[config.mk]
export PLATFORM = asap7
export DESIGN_NAME = sn74121_oneshot
export DESIGN_NICKNAME = d
export VERILOG_FILES = /design/src/rtl/sn74121_oneshot.sv
export SDC_FILE = /design/constraint.sdc
export NUM_CORES = 1
export LEC_CHECK = 0
export BUFFER_PORTS_ARGS = -buffer_cell BUFx3_ASAP7_75t_R
export CORE_AREA = 1 1 5.2 5.4
export CORNER = BC
export DETAILED_ROUTE_END_ITERATION = 16
export DIE_AREA = 0 0 6.2 6.4
export PLACE_DENSITY = 0.85
export SETUP_SLACK_MARGIN = 30.0
export SLEW_MARGIN = 40
export SYNTH_ARGS = -nofsm -noshare
export SYNTH_HDL_FRONTEND = slang
export SYNTH_SLANG_ARGS = --single-unit
[constraint.sdc]
# times in ps, capacitances in fF
create_clock -name mclk -period 390 [get_ports mclk]
set_input_delay 58.5 -clock mclk [delete_from_list [all_inputs] [get_ports mclk]]
set_output_delay 58.5 -clock mclk [all_outputs]
set_load 2 [all_outputs]
[src/rtl/sn74121_oneshot.sv]
// SN74121-class monostable for the PDP-8/I timing chain: edge-detects the A/B trigger
// inputs and emits one WIDTH-cycle pulse on q/q_n. Define SN74121_RETRIGGER_EN for 74122-style retriggering.
module sn74121_oneshot #(
  parameter int WIDTH    = 8,
  parameter int RECOVERY = 2,
  localparam int MAXV    = (WIDTH > RECOVERY) ? WIDTH : RECOVERY,
  localparam int CW      = $clog2(MAXV + 1)
) (
  input  logic mclk,
  input  logic reset,
  input  logic a1_n,
  input  logic a2_n,
  input  logic b,
  input  logic clr_n,
  output logic q,
  output logic q_n,
  output logic busy
);

  // Handshake: none; triggers are level samples, and q/q_n/busy are plain registered levels.
  typedef enum logic [1:0] {
    S_IDLE    = 2'd0,
    S_PULSE   = 2'd1,
    S_RECOVER = 2'd2
  } state_t;

  localparam logic [CW-1:0] W_LOAD = CW'(WIDTH - 1);
  localparam logic [CW-1:0] R_LOAD = (RECOVERY > 0) ? CW'(RECOVERY - 1) : '0;

  state_t        state, state_nxt;
  logic [CW-1:0] cnt, cnt_nxt;
  logic          a1_r, a2_r, b_r, clr_r;
  logic          t_prev, armed;
  logic          t, trg;
  logic          q_nxt, busy_nxt;

  assign t   = (~a1_r | ~a2_r) & b_r;
  assign trg = t & ~t_prev & clr_r;

  always_ff @(posedge mclk) begin
    if (reset) begin
      a1_r   <= 1'b1;
      a2_r   <= 1'b1;
      b_r    <= 1'b0;
      clr_r  <= 1'b1;
      t_prev <= 1'b1;
      armed  <= 1'b0;
      state  <= S_IDLE;
      cnt    <= '0;
      q      <= 1'b0;
      q_n    <= 1'b1;
      busy   <= 1'b0;
    end else begin
      a1_r   <= a1_n;
      a2_r   <= a2_n;
      b_r    <= b;
      clr_r  <= clr_n;
      // The first sample after reset sees its predecessor as asserted, so a level held across release never fires.
      t_prev <= t | ~armed;
      armed  <= 1'b1;
      state  <= state_nxt;
      cnt    <= cnt_nxt;
      q      <= q_nxt;
      q_n    <= ~q_nxt;
      busy   <= busy_nxt;
    end
  end

  always_comb begin
    state_nxt = state;
    cnt_nxt   = cnt;
    if (!clr_r) begin
      state_nxt = S_IDLE;
      cnt_nxt   = '0;
    end else begin
      case (state)
        S_IDLE: begin
          if (trg) begin
            state_nxt = S_PULSE;
            cnt_nxt   = W_LOAD;
          end
        end
        S_PULSE: begin
`ifdef SN74121_RETRIGGER_EN
          if (trg) begin
            cnt_nxt = W_LOAD;
          end else
`endif
          if (cnt != '0) begin
            cnt_nxt = cnt - 1'b1;
          end else if (RECOVERY > 0) begin
            state_nxt = S_RECOVER;
            cnt_nxt   = R_LOAD;
          end else begin
            state_nxt = S_IDLE;
          end
        end
        S_RECOVER: begin
          if (cnt != '0) begin
            cnt_nxt = cnt - 1'b1;
          end else begin
            state_nxt = S_IDLE;
          end
        end
        default: begin
          state_nxt = S_IDLE;
          cnt_nxt   = '0;
        end
      endcase
    end
  end

  always_comb begin
    q_nxt    = (state_nxt == S_PULSE);
    busy_nxt = (state_nxt != S_IDLE);
  end

endmodule

==> run metrics, run 1 <==
via count 641; First DRT Iteration DRCs 0; synth cell count leaders DFFHQNx1 (14), INVx1 (6), AO21x1 (5); Area Growth Syn to Fin 15.3%; Largest register FFs 4; Seq cells post-synth 14; hpwl dp 99.6 µm; Clk Tree Root Cell BUFx2; Max-cap violations 0; status completed; Main synth FF type DFFHQNx1; Slew Limit Fails 0; Cell Area, Synth 9.51 µm²; Syn Nets 76; worst setup path class reg2out; Syn Inst Count 70; grt ovf 0; CP Launch Type flop; Initial Util 52.9%; vias per inst 5.83; share of cells above drive strength 1 41.0%; largest net degree at the start of global routing 14; setup tns final 0 ps; clock-pin slew on the worst setup and hold paths 20 ps; Yosys cell types 26; Critical path origin q$_SDFF_PP0_; drt pass-1 iters 1; Clock H-tree levels 1; Synth warnings 1; vias in the first global route 600; clock latency on the worst-skew pair 31 ps; IO Count 9; Die Y 6.40 µm; Layout Cell Area excl Fill 11.0 µm²; gr busiest metal M3; global-route wire length before repair 221 µm; DR DRC count 0; Rows 16; share of the synthesized area in the top cell type 42.9%; asr flop ratio synth 0%; M2 GRT Util 8.03%; CTS sink cnt 14; Core Box Area 18.0 µm²; final net count 85; Hold Crit Start reset; WL/cell 1.15 µm; static leakage 6.93 nW; endpoint class of the critical path primary output; leading area contributor after synthesis DFFHQNx1; Die Width 6.20 µm; simple logic cell fraction of the synthesized area 25.3%; Worst Clk Skew 2.68 ps; syn_area_per_cell 0.136 µm²; Setup Viol. Count Final 0; Reg2Reg Depth 4; total global-route track usage 4.44%; hold buffers post-CTS 0; wirelength, routed 127 µm; worst hold path class in2reg; worst-path fanout max 9; antenna cells 0; Cell Area, Placed 10.6 µm²; post-synthesis adder-cell area fraction 0%; postcts setup bufs 0; FF-to-FF Start state[1]$_SDFF_PP0_; critical path data arrival time 132 ps; R2R Setup Slk 214 ps; area fraction in compound gates after synthesis 19.9%; final-report hold violation count 0; Worst VDD drop 1.94 mV; XOR/XNOR Fraction of Synth Area 1.69%; total power 0.0998 mW; worst rel slew slack 77.0%; M3 GRT Util 9.39%; DRT antenna net count 0; post_cts resized 0; maximum clock frequency 5260 MHz; Port Buffers 8; Top reg by flops cnt; Tightest Pin Transition 73.4 ps; RSZ-0062 raised after global routing false; Tmin final 190 ps; PwrDens 9100 nW/µm²; Final period util 48.8%; CP required 332 ps; die area 39.7 µm²; main combinational cell family by area after synthesis simple AND/OR/NAND/NOR gates; Final Wtd Congestion 0.469; CTS tree built; most common cell in the synthesized netlist DFFHQNx1; Worst Hold Depth 2; synth top area cells DFFHQNx1 (43%), OA211x2 (4.9%), AO21x1 (4.6%); sequential-to-total area share from yosys stat 42.9%; pre-CTS WS 213 ps; setup ws final 200 ps; Longest Clk Path Bufs 2; M4 Resource Use GR 2.84%; total CTS buffers 3
==> power breakdown <==
group	leakage [nW]	internal, mW	switching [mW]	total (mW)
registers	2.14	0.0551	0.00170	0.0568
clock network	0.217	0.0165	0.0177	0.0342
logic	4.57	0.00486	0.00389	0.00876
total	6.93	0.0765	0.0233	0.0998
==> logic make-up (layout without fill, tap and decap cells) <==
kind of cell	count (synthesis)	after routing
DFF	14	14
buffers and inverters	13	21
and+or+nand+nor	25	25
xor gates and xnor gates	1	1
AOI/OAI and AO/OA	17	17
==> path summary, 6_finish.rpt <==
path                              end
hold / removal          armed$_DFF_P_
hold reg to reg     t_prev$_SDFF_PP1_
setup reg to reg  cnt[1]$_SDFFE_PP0P_
setup / recovery                    q
==> worst max-delay path, cell delays in order (launching register included) <==
cell and delay [ps]:
DFFHQNx1 60, INVx2 22, BUFx3 18
==> cells in the final DEF (no fill, tap or decap), types with 2 or more instances in the layout <==
| cell | count |
|---|---|
| AND3x1 | 4 |
| AND2x2 | 2 |
| OA21x2 | 4 |
| NAND2x1 | 3 |
| OR3x1 | 3 |
| AOI21x1 | 2 |
| INVx2 | 2 |
| INVx1 | 6 |
| BUFx3 | 8 |
| AO21x1 | 5 |
| NOR2x1 | 3 |
| DFFHQNx1 | 14 |
| BUFx2 | 3 |
| OR2x2 | 4 |
| OA211x2 | 4 |
==> metal layers <==
metal	up-vias	wire length, µm
M7	-	0
M6	0	0
M5	0	2
M4	6	14
M3	40	65
M2	341	44
M1	254	-
==> cell type report <==
type	count	area, µm²
fill	95	7.00
multi-input combinational	43	4.46
sequential	14	4.08
tap	32	0.933
timing repair buffer	8	0.700
inverter	9	0.452
clock buffer	4	0.335
==> stage by stage <==
stage	cells	hold slack, ps	utilization, %
after CTS	110	35.0	61.0
after detailed placement	106	41.7	59.2
final	110	35.7	61.0
after global placement	106	41.2	59.2
after floorplan	70	40.8	-
after global routing	110	34.4	61.0
Power figures use the tool's default switching activity.
==> run 2: changes to the inputs <==
ABC_AREA = 1   (was unset)
CORE_AREA = 1 1 5.6 5.8   (was 1 1 5.2 5.4)
DIE_AREA = 0 0 6.6 6.8   (was 0 0 6.2 6.4)
PLACE_DENSITY = 0.77   (was 0.85)
clock period = 170 ps   (was 390 ps; I/O delays follow)
==> run 2 against run 1 <==
Net effect: sequential share of layout area fell by 3.4 points; synthesized cell count up 2.9%; first-iteration DRC count up 6; worst hold slack got worse by 34 ps; core utilization decreased by 2.4 points; clock power is 130% higher; routed wire length down 10%; cell count grew 13%.
==> run metrics, run 2 <==
Top reg by flops cnt (unchanged); Worst VDD drop 5.12 mV (was 1.94 mV); via count 560 (was 641); Clk Tree Root Cell BUFx2 (unchanged); Die Width 6.60 µm (was 6.20 µm); Port Buffers 8 (unchanged); FF-to-FF Start q$_SDFF_PP0_ (was state[1]$_SDFF_PP0_); # fillers 110 (was 95); Largest register FFs 4 (unchanged); CTS tree built (unchanged); syn_area_per_cell 0.132 µm² (was 0.136 µm²); clock-pin slew on the worst setup and hold paths 19 ps (was 20 ps); Setup Viol. Count Final 0 (unchanged); grt ovf 0 (unchanged); endpoint class of the critical path flop (was primary output); most common cell after layout, fill and taps aside BUFx3 (was DFFHQNx1); Cell Area, Synth 9.54 µm² (was 9.51 µm²); share of the synthesized area in the top cell type 42.8% (was 42.9%); Longest Clk Path Bufs 2 (unchanged); share of cells above drive strength 1 45.6% (was 41.0%); Final Wtd Congestion 0.509 (was 0.469); Tightest Pin Transition 45.1 ps (was 73.4 ps); Core Box Area 20.8 µm² (was 18.0 µm²); DR DRC count 0 (unchanged); Final period util 81.3%; Syn Inst Count 72 (was 70); PwrDens 22100 nW/µm² (was 9100 nW/µm²); Die Y 6.80 µm (was 6.40 µm); worst-path fanout max 6 (was 9); Rows 17 (was 16); total global-route track usage 3.82% (was 4.44%); IO Count 9 (unchanged); static leakage 8.27 nW (was 6.93 nW); final net count 97 (was 85); CP required 199 ps (was 332 ps); Yosys cell types 21 (was 26); Hold Crit Start reset (unchanged); synth top area cells DFFHQNx1 (43%), NOR2x1 (6.4%), AOI21x1 (6.1%) (was DFFHQNx1 (43%), OA211x2 (4.9%), AO21x1 (4.6%)); worst setup path class reg2reg (was reg2out); Worst Clk Skew 2.04 ps (was 2.68 ps); hpwl dp 94.7 µm (was 99.6 µm); R2R Setup Slk 32 ps (was 214 ps); worst hold path class in2reg (unchanged); sequential-to-total area share from yosys stat 42.8% (was 42.9%); total CTS buffers 3 (unchanged); vias in the first global route 616 (was 600); die area 44.9 µm² (was 39.7 µm²); Main synth FF type DFFHQNx1 (unchanged); CP Launch Type flop (unchanged); Hold Path Sink armed$_DFF_P_ (unchanged); Worst Hold Depth 2 (unchanged); Slew Limit Fails 0 (unchanged); wirelength, routed 114 µm (was 127 µm); Max-cap violations 0 (unchanged); Area Growth Syn to Fin 28.0% (was 15.3%); setup tns final 0 ps (unchanged); DRT antenna net count 0 (unchanged); leading area contributor after synthesis DFFHQNx1 (unchanged); Clock H-tree levels 1 (unchanged); status completed (unchanged); Reg2Reg Depth 6 (was 4); Syn Nets 78 (was 76); most common cell in the synthesized netlist DFFHQNx1 (unchanged); maximum clock frequency 7240 MHz; total power 0.270 mW (was 0.0998 mW); Tmin final 138 ps; critical path data arrival time 167 ps (was 132 ps); vias per inst 4.52 (was 5.83); asr flop ratio synth 0% (unchanged); RSZ-0062 raised after global routing true (was false); WL/cell 0.919 µm (was 1.15 µm); First DRT Iteration DRCs 6 (was 0); Seq cells post-synth 14 (unchanged); CTS sink cnt 14 (unchanged); worst rel slew slack 85.9% (was 77.0%); synth cell count leaders DFFHQNx1 (14), INVx1 (13), NOR2x1 (7) (was DFFHQNx1 (14), INVx1 (6), AO21x1 (5)); clock latency on the worst-skew pair 31 ps (about the same); reg2reg end cnt[2]$_SDFFE_PP0P_ (was cnt[1]$_SDFFE_PP0P_); Initial Util 45.8% (was 52.9%); antenna cells 0 (unchanged); global-route wire length before repair 213 µm (was 221 µm); Synth warnings 1 (unchanged); commonest cells after routing, fill and taps aside BUFx3 (15), INVx1 (12), DFFHQNx1 (11) (was DFFHQNx1 (14), BUFx3 (8), INVx1 (6)); final-report hold violation count 0 (unchanged); largest net degree at the start of global routing 9 (was 14); drt pass-1 iters 2 (was 1)
==> run 2: changes by cell type in the layout (fill, tap and decap cells not counted), sizes merged, moves of 2 or more <==
cell	before	now
BUF	12	19
INV	9	16
OAI21	0	5
AO21	5	1
NAND2	3	7
OA211	4	0
AOI21	2	5
NOR2	4	7
AND3	4	2
AND4	2	0
OA21	4	2
OR3	3	1
==> run 2: power by group <==
part	total, mW	internal [mW]	switching, mW
Combinational	0.0566	0.0284	0.0282
Clock	0.0776	0.0379	0.0396
Sequential	0.136	0.131	0.00434
Total	0.270	0.197	0.0722
==> run 2: cells by family after synthesis <==
kind of cell | synth area share, %
adders and majority gates | 1.38
DFF | 42.8
and+or+nand+nor | 26.1
xor gates and xnor gates | 5.05
AOI/OAI and AO/OA | 15.3
buffers and inverters | 9.33
==> run 2: metrics by stage <==
stage	cells	utilization (%)	hold slack, ps	area [µm²]	worst slack, ps
finish	124	58.6	1.75	12.2	31.8
CTS	122	57.5	1.36	12.0	31.4
detailed placement	114	53.8	36.8	11.2	24.0
floorplan	72	-	20.7	9.56	30.4
global route	124	58.6	1.50	12.2	26.4
global placement	114	53.8	36.3	11.2	25.4
==> run 2: cell type report <==
cell class	count	area, µm²	share of cell area, %
Multi-Input combinational cell	41	4.68	38.4
Sequential cell	14	4.13	33.8
Timing Repair Buffer	15	1.31	10.8
Tap cell	34	0.991	8.12
Inverter	16	0.758	6.21
Clock buffer	4	0.335	2.75
==> run 2: critical path, cell delays in order (launching register included) <==
cell and delay (ps):
DFFHQNx2 55, AND2x4 20, INVx2 5, AOI21x1 14, NOR2x1 18, OAI21x1 15, NOR2x1 9
==> run 2: what timing repair did <==
item                       in CTS  in global routing
hold buffers                    0                  0
setup endpoints to repair       4                  6
pin swaps                       2                  1
setup buffers                   4                  2
resized for setup               3                  1
hold endpoints to repair        0                  0
==> run 2: how the worst max path moves through the flow <==
stage,endpoint,slack [ps],cells after the start,startpoint
after floorplan,cnt[1]$_SDFFE_PP0P_,30,6,state[1]$_SDFF_PP0_
after global placement,cnt[2]$_SDFFE_PP0P_,25,6,state[1]$_SDFF_PP0_
after detailed placement,cnt[2]$_SDFFE_PP0P_,24,6,state[1]$_SDFF_PP0_
after CTS,cnt[2]$_SDFFE_PP0P_,31,6,q$_SDFF_PP0_
after global routing,cnt[2]$_SDFFE_PP0P_,26,5,cnt[0]$_SDFFE_PP0P_
final,cnt[2]$_SDFFE_PP0P_,32,6,q$_SDFF_PP0_
==> run 2: metal layers <==
metal	GRT usage (%)	wire length [µm]
M6	0	0
M7	0	0
M2	6.75	40
M4	2.38	13
M3	8.31	58
M5	1.11	1
==> run 3: changes to the inputs <==
ABC_AREA = 0   (was 1)
CORE_AREA = 1 1 5.3 5.5   (was 1 1 5.6 5.8)
DIE_AREA = 0 0 6.3 6.5   (was 0 0 6.6 6.8)
PLACE_DENSITY = 0.82   (was 0.77)
clock period = 130 ps   (was 170 ps; I/O delays follow)
==> run 3 against run 2 <==
Net effect: clock skew rose by 0.29 ps; the run now ends with setup timing unresolved; cell count rose by 4.0%; first-iteration DRC count is 17% lower; clock power is 31% higher; largest cell class unchanged; register-to-register slack worse by 42 ps; routed wire length increased by 31%; final area increased by 3.6%; critical path type unchanged; sequential share of layout area is 1.3 points lower; non-clock buffer count up 12; total power up 15%; sequential power rose by 24%; highest routed layer unchanged.
==> run metrics, run 3 (synthesis results as in run 1) <==
status finished, violations left (was completed); failing checks setup timing; most common cell after layout, fill and taps aside BUFx3 (unchanged); share of cells above drive strength 1 54.6% (was 45.6%); final net count 104 (was 97); critical path's largest stage delay 46 ps (was 55 ps); M4 routed WL 9 µm (was 13 µm); worst hold path class in2reg (unchanged); critical path data arrival time 170 ps (was 167 ps); total global-route track usage 5.16% (was 3.82%); Worst Path Buf+Inv 1 (unchanged); grt ovf 0 (unchanged); via count 670 (was 560); Largest register FFs 4 (unchanged); IO Count 9 (unchanged); Critical-path top delay cell DFFHQNx1 (was DFFHQNx2); total CTS buffers 3 (unchanged); DRT antenna net count 0 (unchanged); PwrDens 24500 nW/µm² (was 22100 nW/µm²); M2 WL 54 µm (was 40 µm); clock-pin slew on the worst setup and hold paths 19 ps (about the same); wirelength, routed 149 µm (was 114 µm); Tmin final 140 ps (was 138 ps); Core Box Area 18.4 µm² (was 20.8 µm²); maximum clock frequency 7130 MHz (was 7240 MHz); clock latency on the worst-skew pair 31 ps (about the same); Setup Viol. Count Final 5 (was 0); CP required 160 ps (was 199 ps); global-route wire length before repair 269 µm (was 213 µm); Worst Clk Skew 2.32 ps (was 2.04 ps); pre-CTS WS -17.5 ps (was 24.0 ps); hpwl dp 114 µm (was 94.7 µm); CP most frequent cell OA211x2 (was NOR2x1); delay-heaviest family, CP compound AO/OA/AOI/OAI gates (was flip-flops); Longest Clk Path Bufs 2 (unchanged); CTS sink cnt 14 (unchanged); final instance count without filler cells 129 (was 124); Hold WS 8.88 ps (was 1.75 ps); WL/cell 1.16 µm (was 0.919 µm); Final Wtd Congestion 0.470 (was 0.509); vias in the first global route 700 (was 616); worst-path fanout max 3 (was 6); Max-cap violations 0 (unchanged); Final period util 108% (was 81.3%); crit path cell chain INVx3 > OR5x1 > OA211x2 > OA211x2 (was AND2x4 > INVx2 > AOI21x1 > NOR2x1 > OAI21x1 > NOR2x1); Worst VDD drop 8.11 mV (was 5.12 mV); Die Width 6.30 µm (was 6.60 µm); vias per inst 5.19 (was 4.52); CP Launch Type flop (unchanged); CTS tree built (unchanged); Port Buffers 8 (unchanged); wire length on M3 80 µm (was 58 µm); Top reg by flops cnt (unchanged); Initial Util 51.6% (was 45.8%); setup ws final -10.2 ps (was 31.8 ps); Tightest Pin Transition 33.0 ps (was 45.1 ps); worst setup path class reg2reg (unchanged); Clock H-tree levels 1 (unchanged); commonest cells after routing, fill and taps aside BUFx3 (22), DFFHQNx1 (12), BUFx2 (8) (was BUFx3 (15), INVx1 (12), DFFHQNx1 (11)); largest net degree at the start of global routing 13 (was 9); RSZ-0062 raised after global routing true (unchanged); First DRT Iteration DRCs 5 (was 6); worst rel slew slack 89.7% (was 85.9%); antenna cells 0 (unchanged); Die Y 6.50 µm (was 6.80 µm); endpoint class of the critical path flop (unchanged); Area Growth Syn to Fin 33.0% (was 28.0%); final-report hold violation count 0 (unchanged); Slew Limit Fails 0 (unchanged); DR DRC count 0 (unchanged); Clk Tree Root Cell BUFx2 (unchanged); static leakage 9.13 nW (was 8.27 nW); Finished Core Util 68.6% (was 58.6%); Rows 16 (was 17); dpl cells 119 (was 114); die area 41.0 µm² (was 44.9 µm²); drt pass-1 iters 4 (was 2); total power 0.309 mW (was 0.270 mW)
==> run 3: cell types whose count changed in the layout (fill, tap and decap cells not counted), moves of 2 or more <==
| cell | before | now |
|---|---|---|
| AND3x1 | 2 | 4 |
| AO21x1 | 1 | 5 |
| AOI21x1 | 5 | 2 |
| BUFx2 | 3 | 8 |
| BUFx3 | 15 | 22 |
| INVx1 | 12 | 6 |
| INVx2 | 4 | 2 |
| NAND2x2 | 3 | 0 |
| NOR2x1 | 7 | 3 |
| OA211x2 | 0 | 4 |
| OA21x2 | 2 | 4 |
| OAI21x1 | 5 | 0 |
| OR3x1 | 1 | 3 |
==> run 3: worst paths after layout <==
check | cells after the start | end | slack, ps | start
worst min-delay path | 3 | b_r$_SDFF_PP0_ | 9 | b
worst max register to register | 4 | cnt[3]$_SDFFE_PP0P_ | -10 | state[1]$_SDFF_PP0_
worst max-delay path | 4 | cnt[3]$_SDFFE_PP0P_ | -10 | state[1]$_SDFF_PP0_
worst min register to register | 1 | t_prev$_SDFF_PP1_ | 41 | armed$_DFF_P_
==> run 3: area by class of cell <==
class / count / area [µm²]
clock buffers: 4 / 0.335
fillers: 87 / 5.79
inverters: 9 / 0.452
multi-input cells: 43 / 4.52
flip-flops and latches: 14 / 4.11
well taps: 32 / 0.933
repair buffers: 27 / 2.29
==> run 3: power breakdown <==
| group | internal, mW | switching, mW | total [mW] | leakage, nW |
|---|---|---|---|---|
| Sequential | 0.166 | 0.00306 | 0.169 | 2.23 |
| Combinational | 0.0221 | 0.0162 | 0.0383 | 6.68 |
| Clock | 0.0496 | 0.0529 | 0.102 | 0.217 |
| Total | 0.237 | 0.0722 | 0.309 | 9.13 |
==> run 3: metal layers <==
metal	up-vias	GRT usage, %	share of wire, %
M1	292	-	-
M6	0	0	0
M3	20	11.8	54
M4	7	2.20	6.0
M5	0	2.33	2.7
M7	-	0	0
M2	351	8.72	36
==> run 3: metrics by stage <==
stage               setup TNS, ps  cell area [µm²]
floorplan                   -57.7             9.54
finish                      -30.5             12.6
global route                -45.5             12.6
global placement            -43.5             11.8
CTS                         -29.2             12.6
detailed placement          -50.5             11.8
==> run 3: what timing repair did <==
item,in CTS,in global routing
pin swaps,3,0
hold endpoints to repair,5,0
endpoints found under the setup margin,11,11
hold buffers,5,0
setup buffers,1,0
resized for setup,1,1
==> run 3: worst register-to-register path, delay by kind of cell (launching register included) <==
kind | cells | stage delay [ps]
and+or+nand+nor | 1 | 37
AOI/OAI and AO/OA | 2 | 50
DFF | 1 | 46
buffers and inverters | 1 | 7
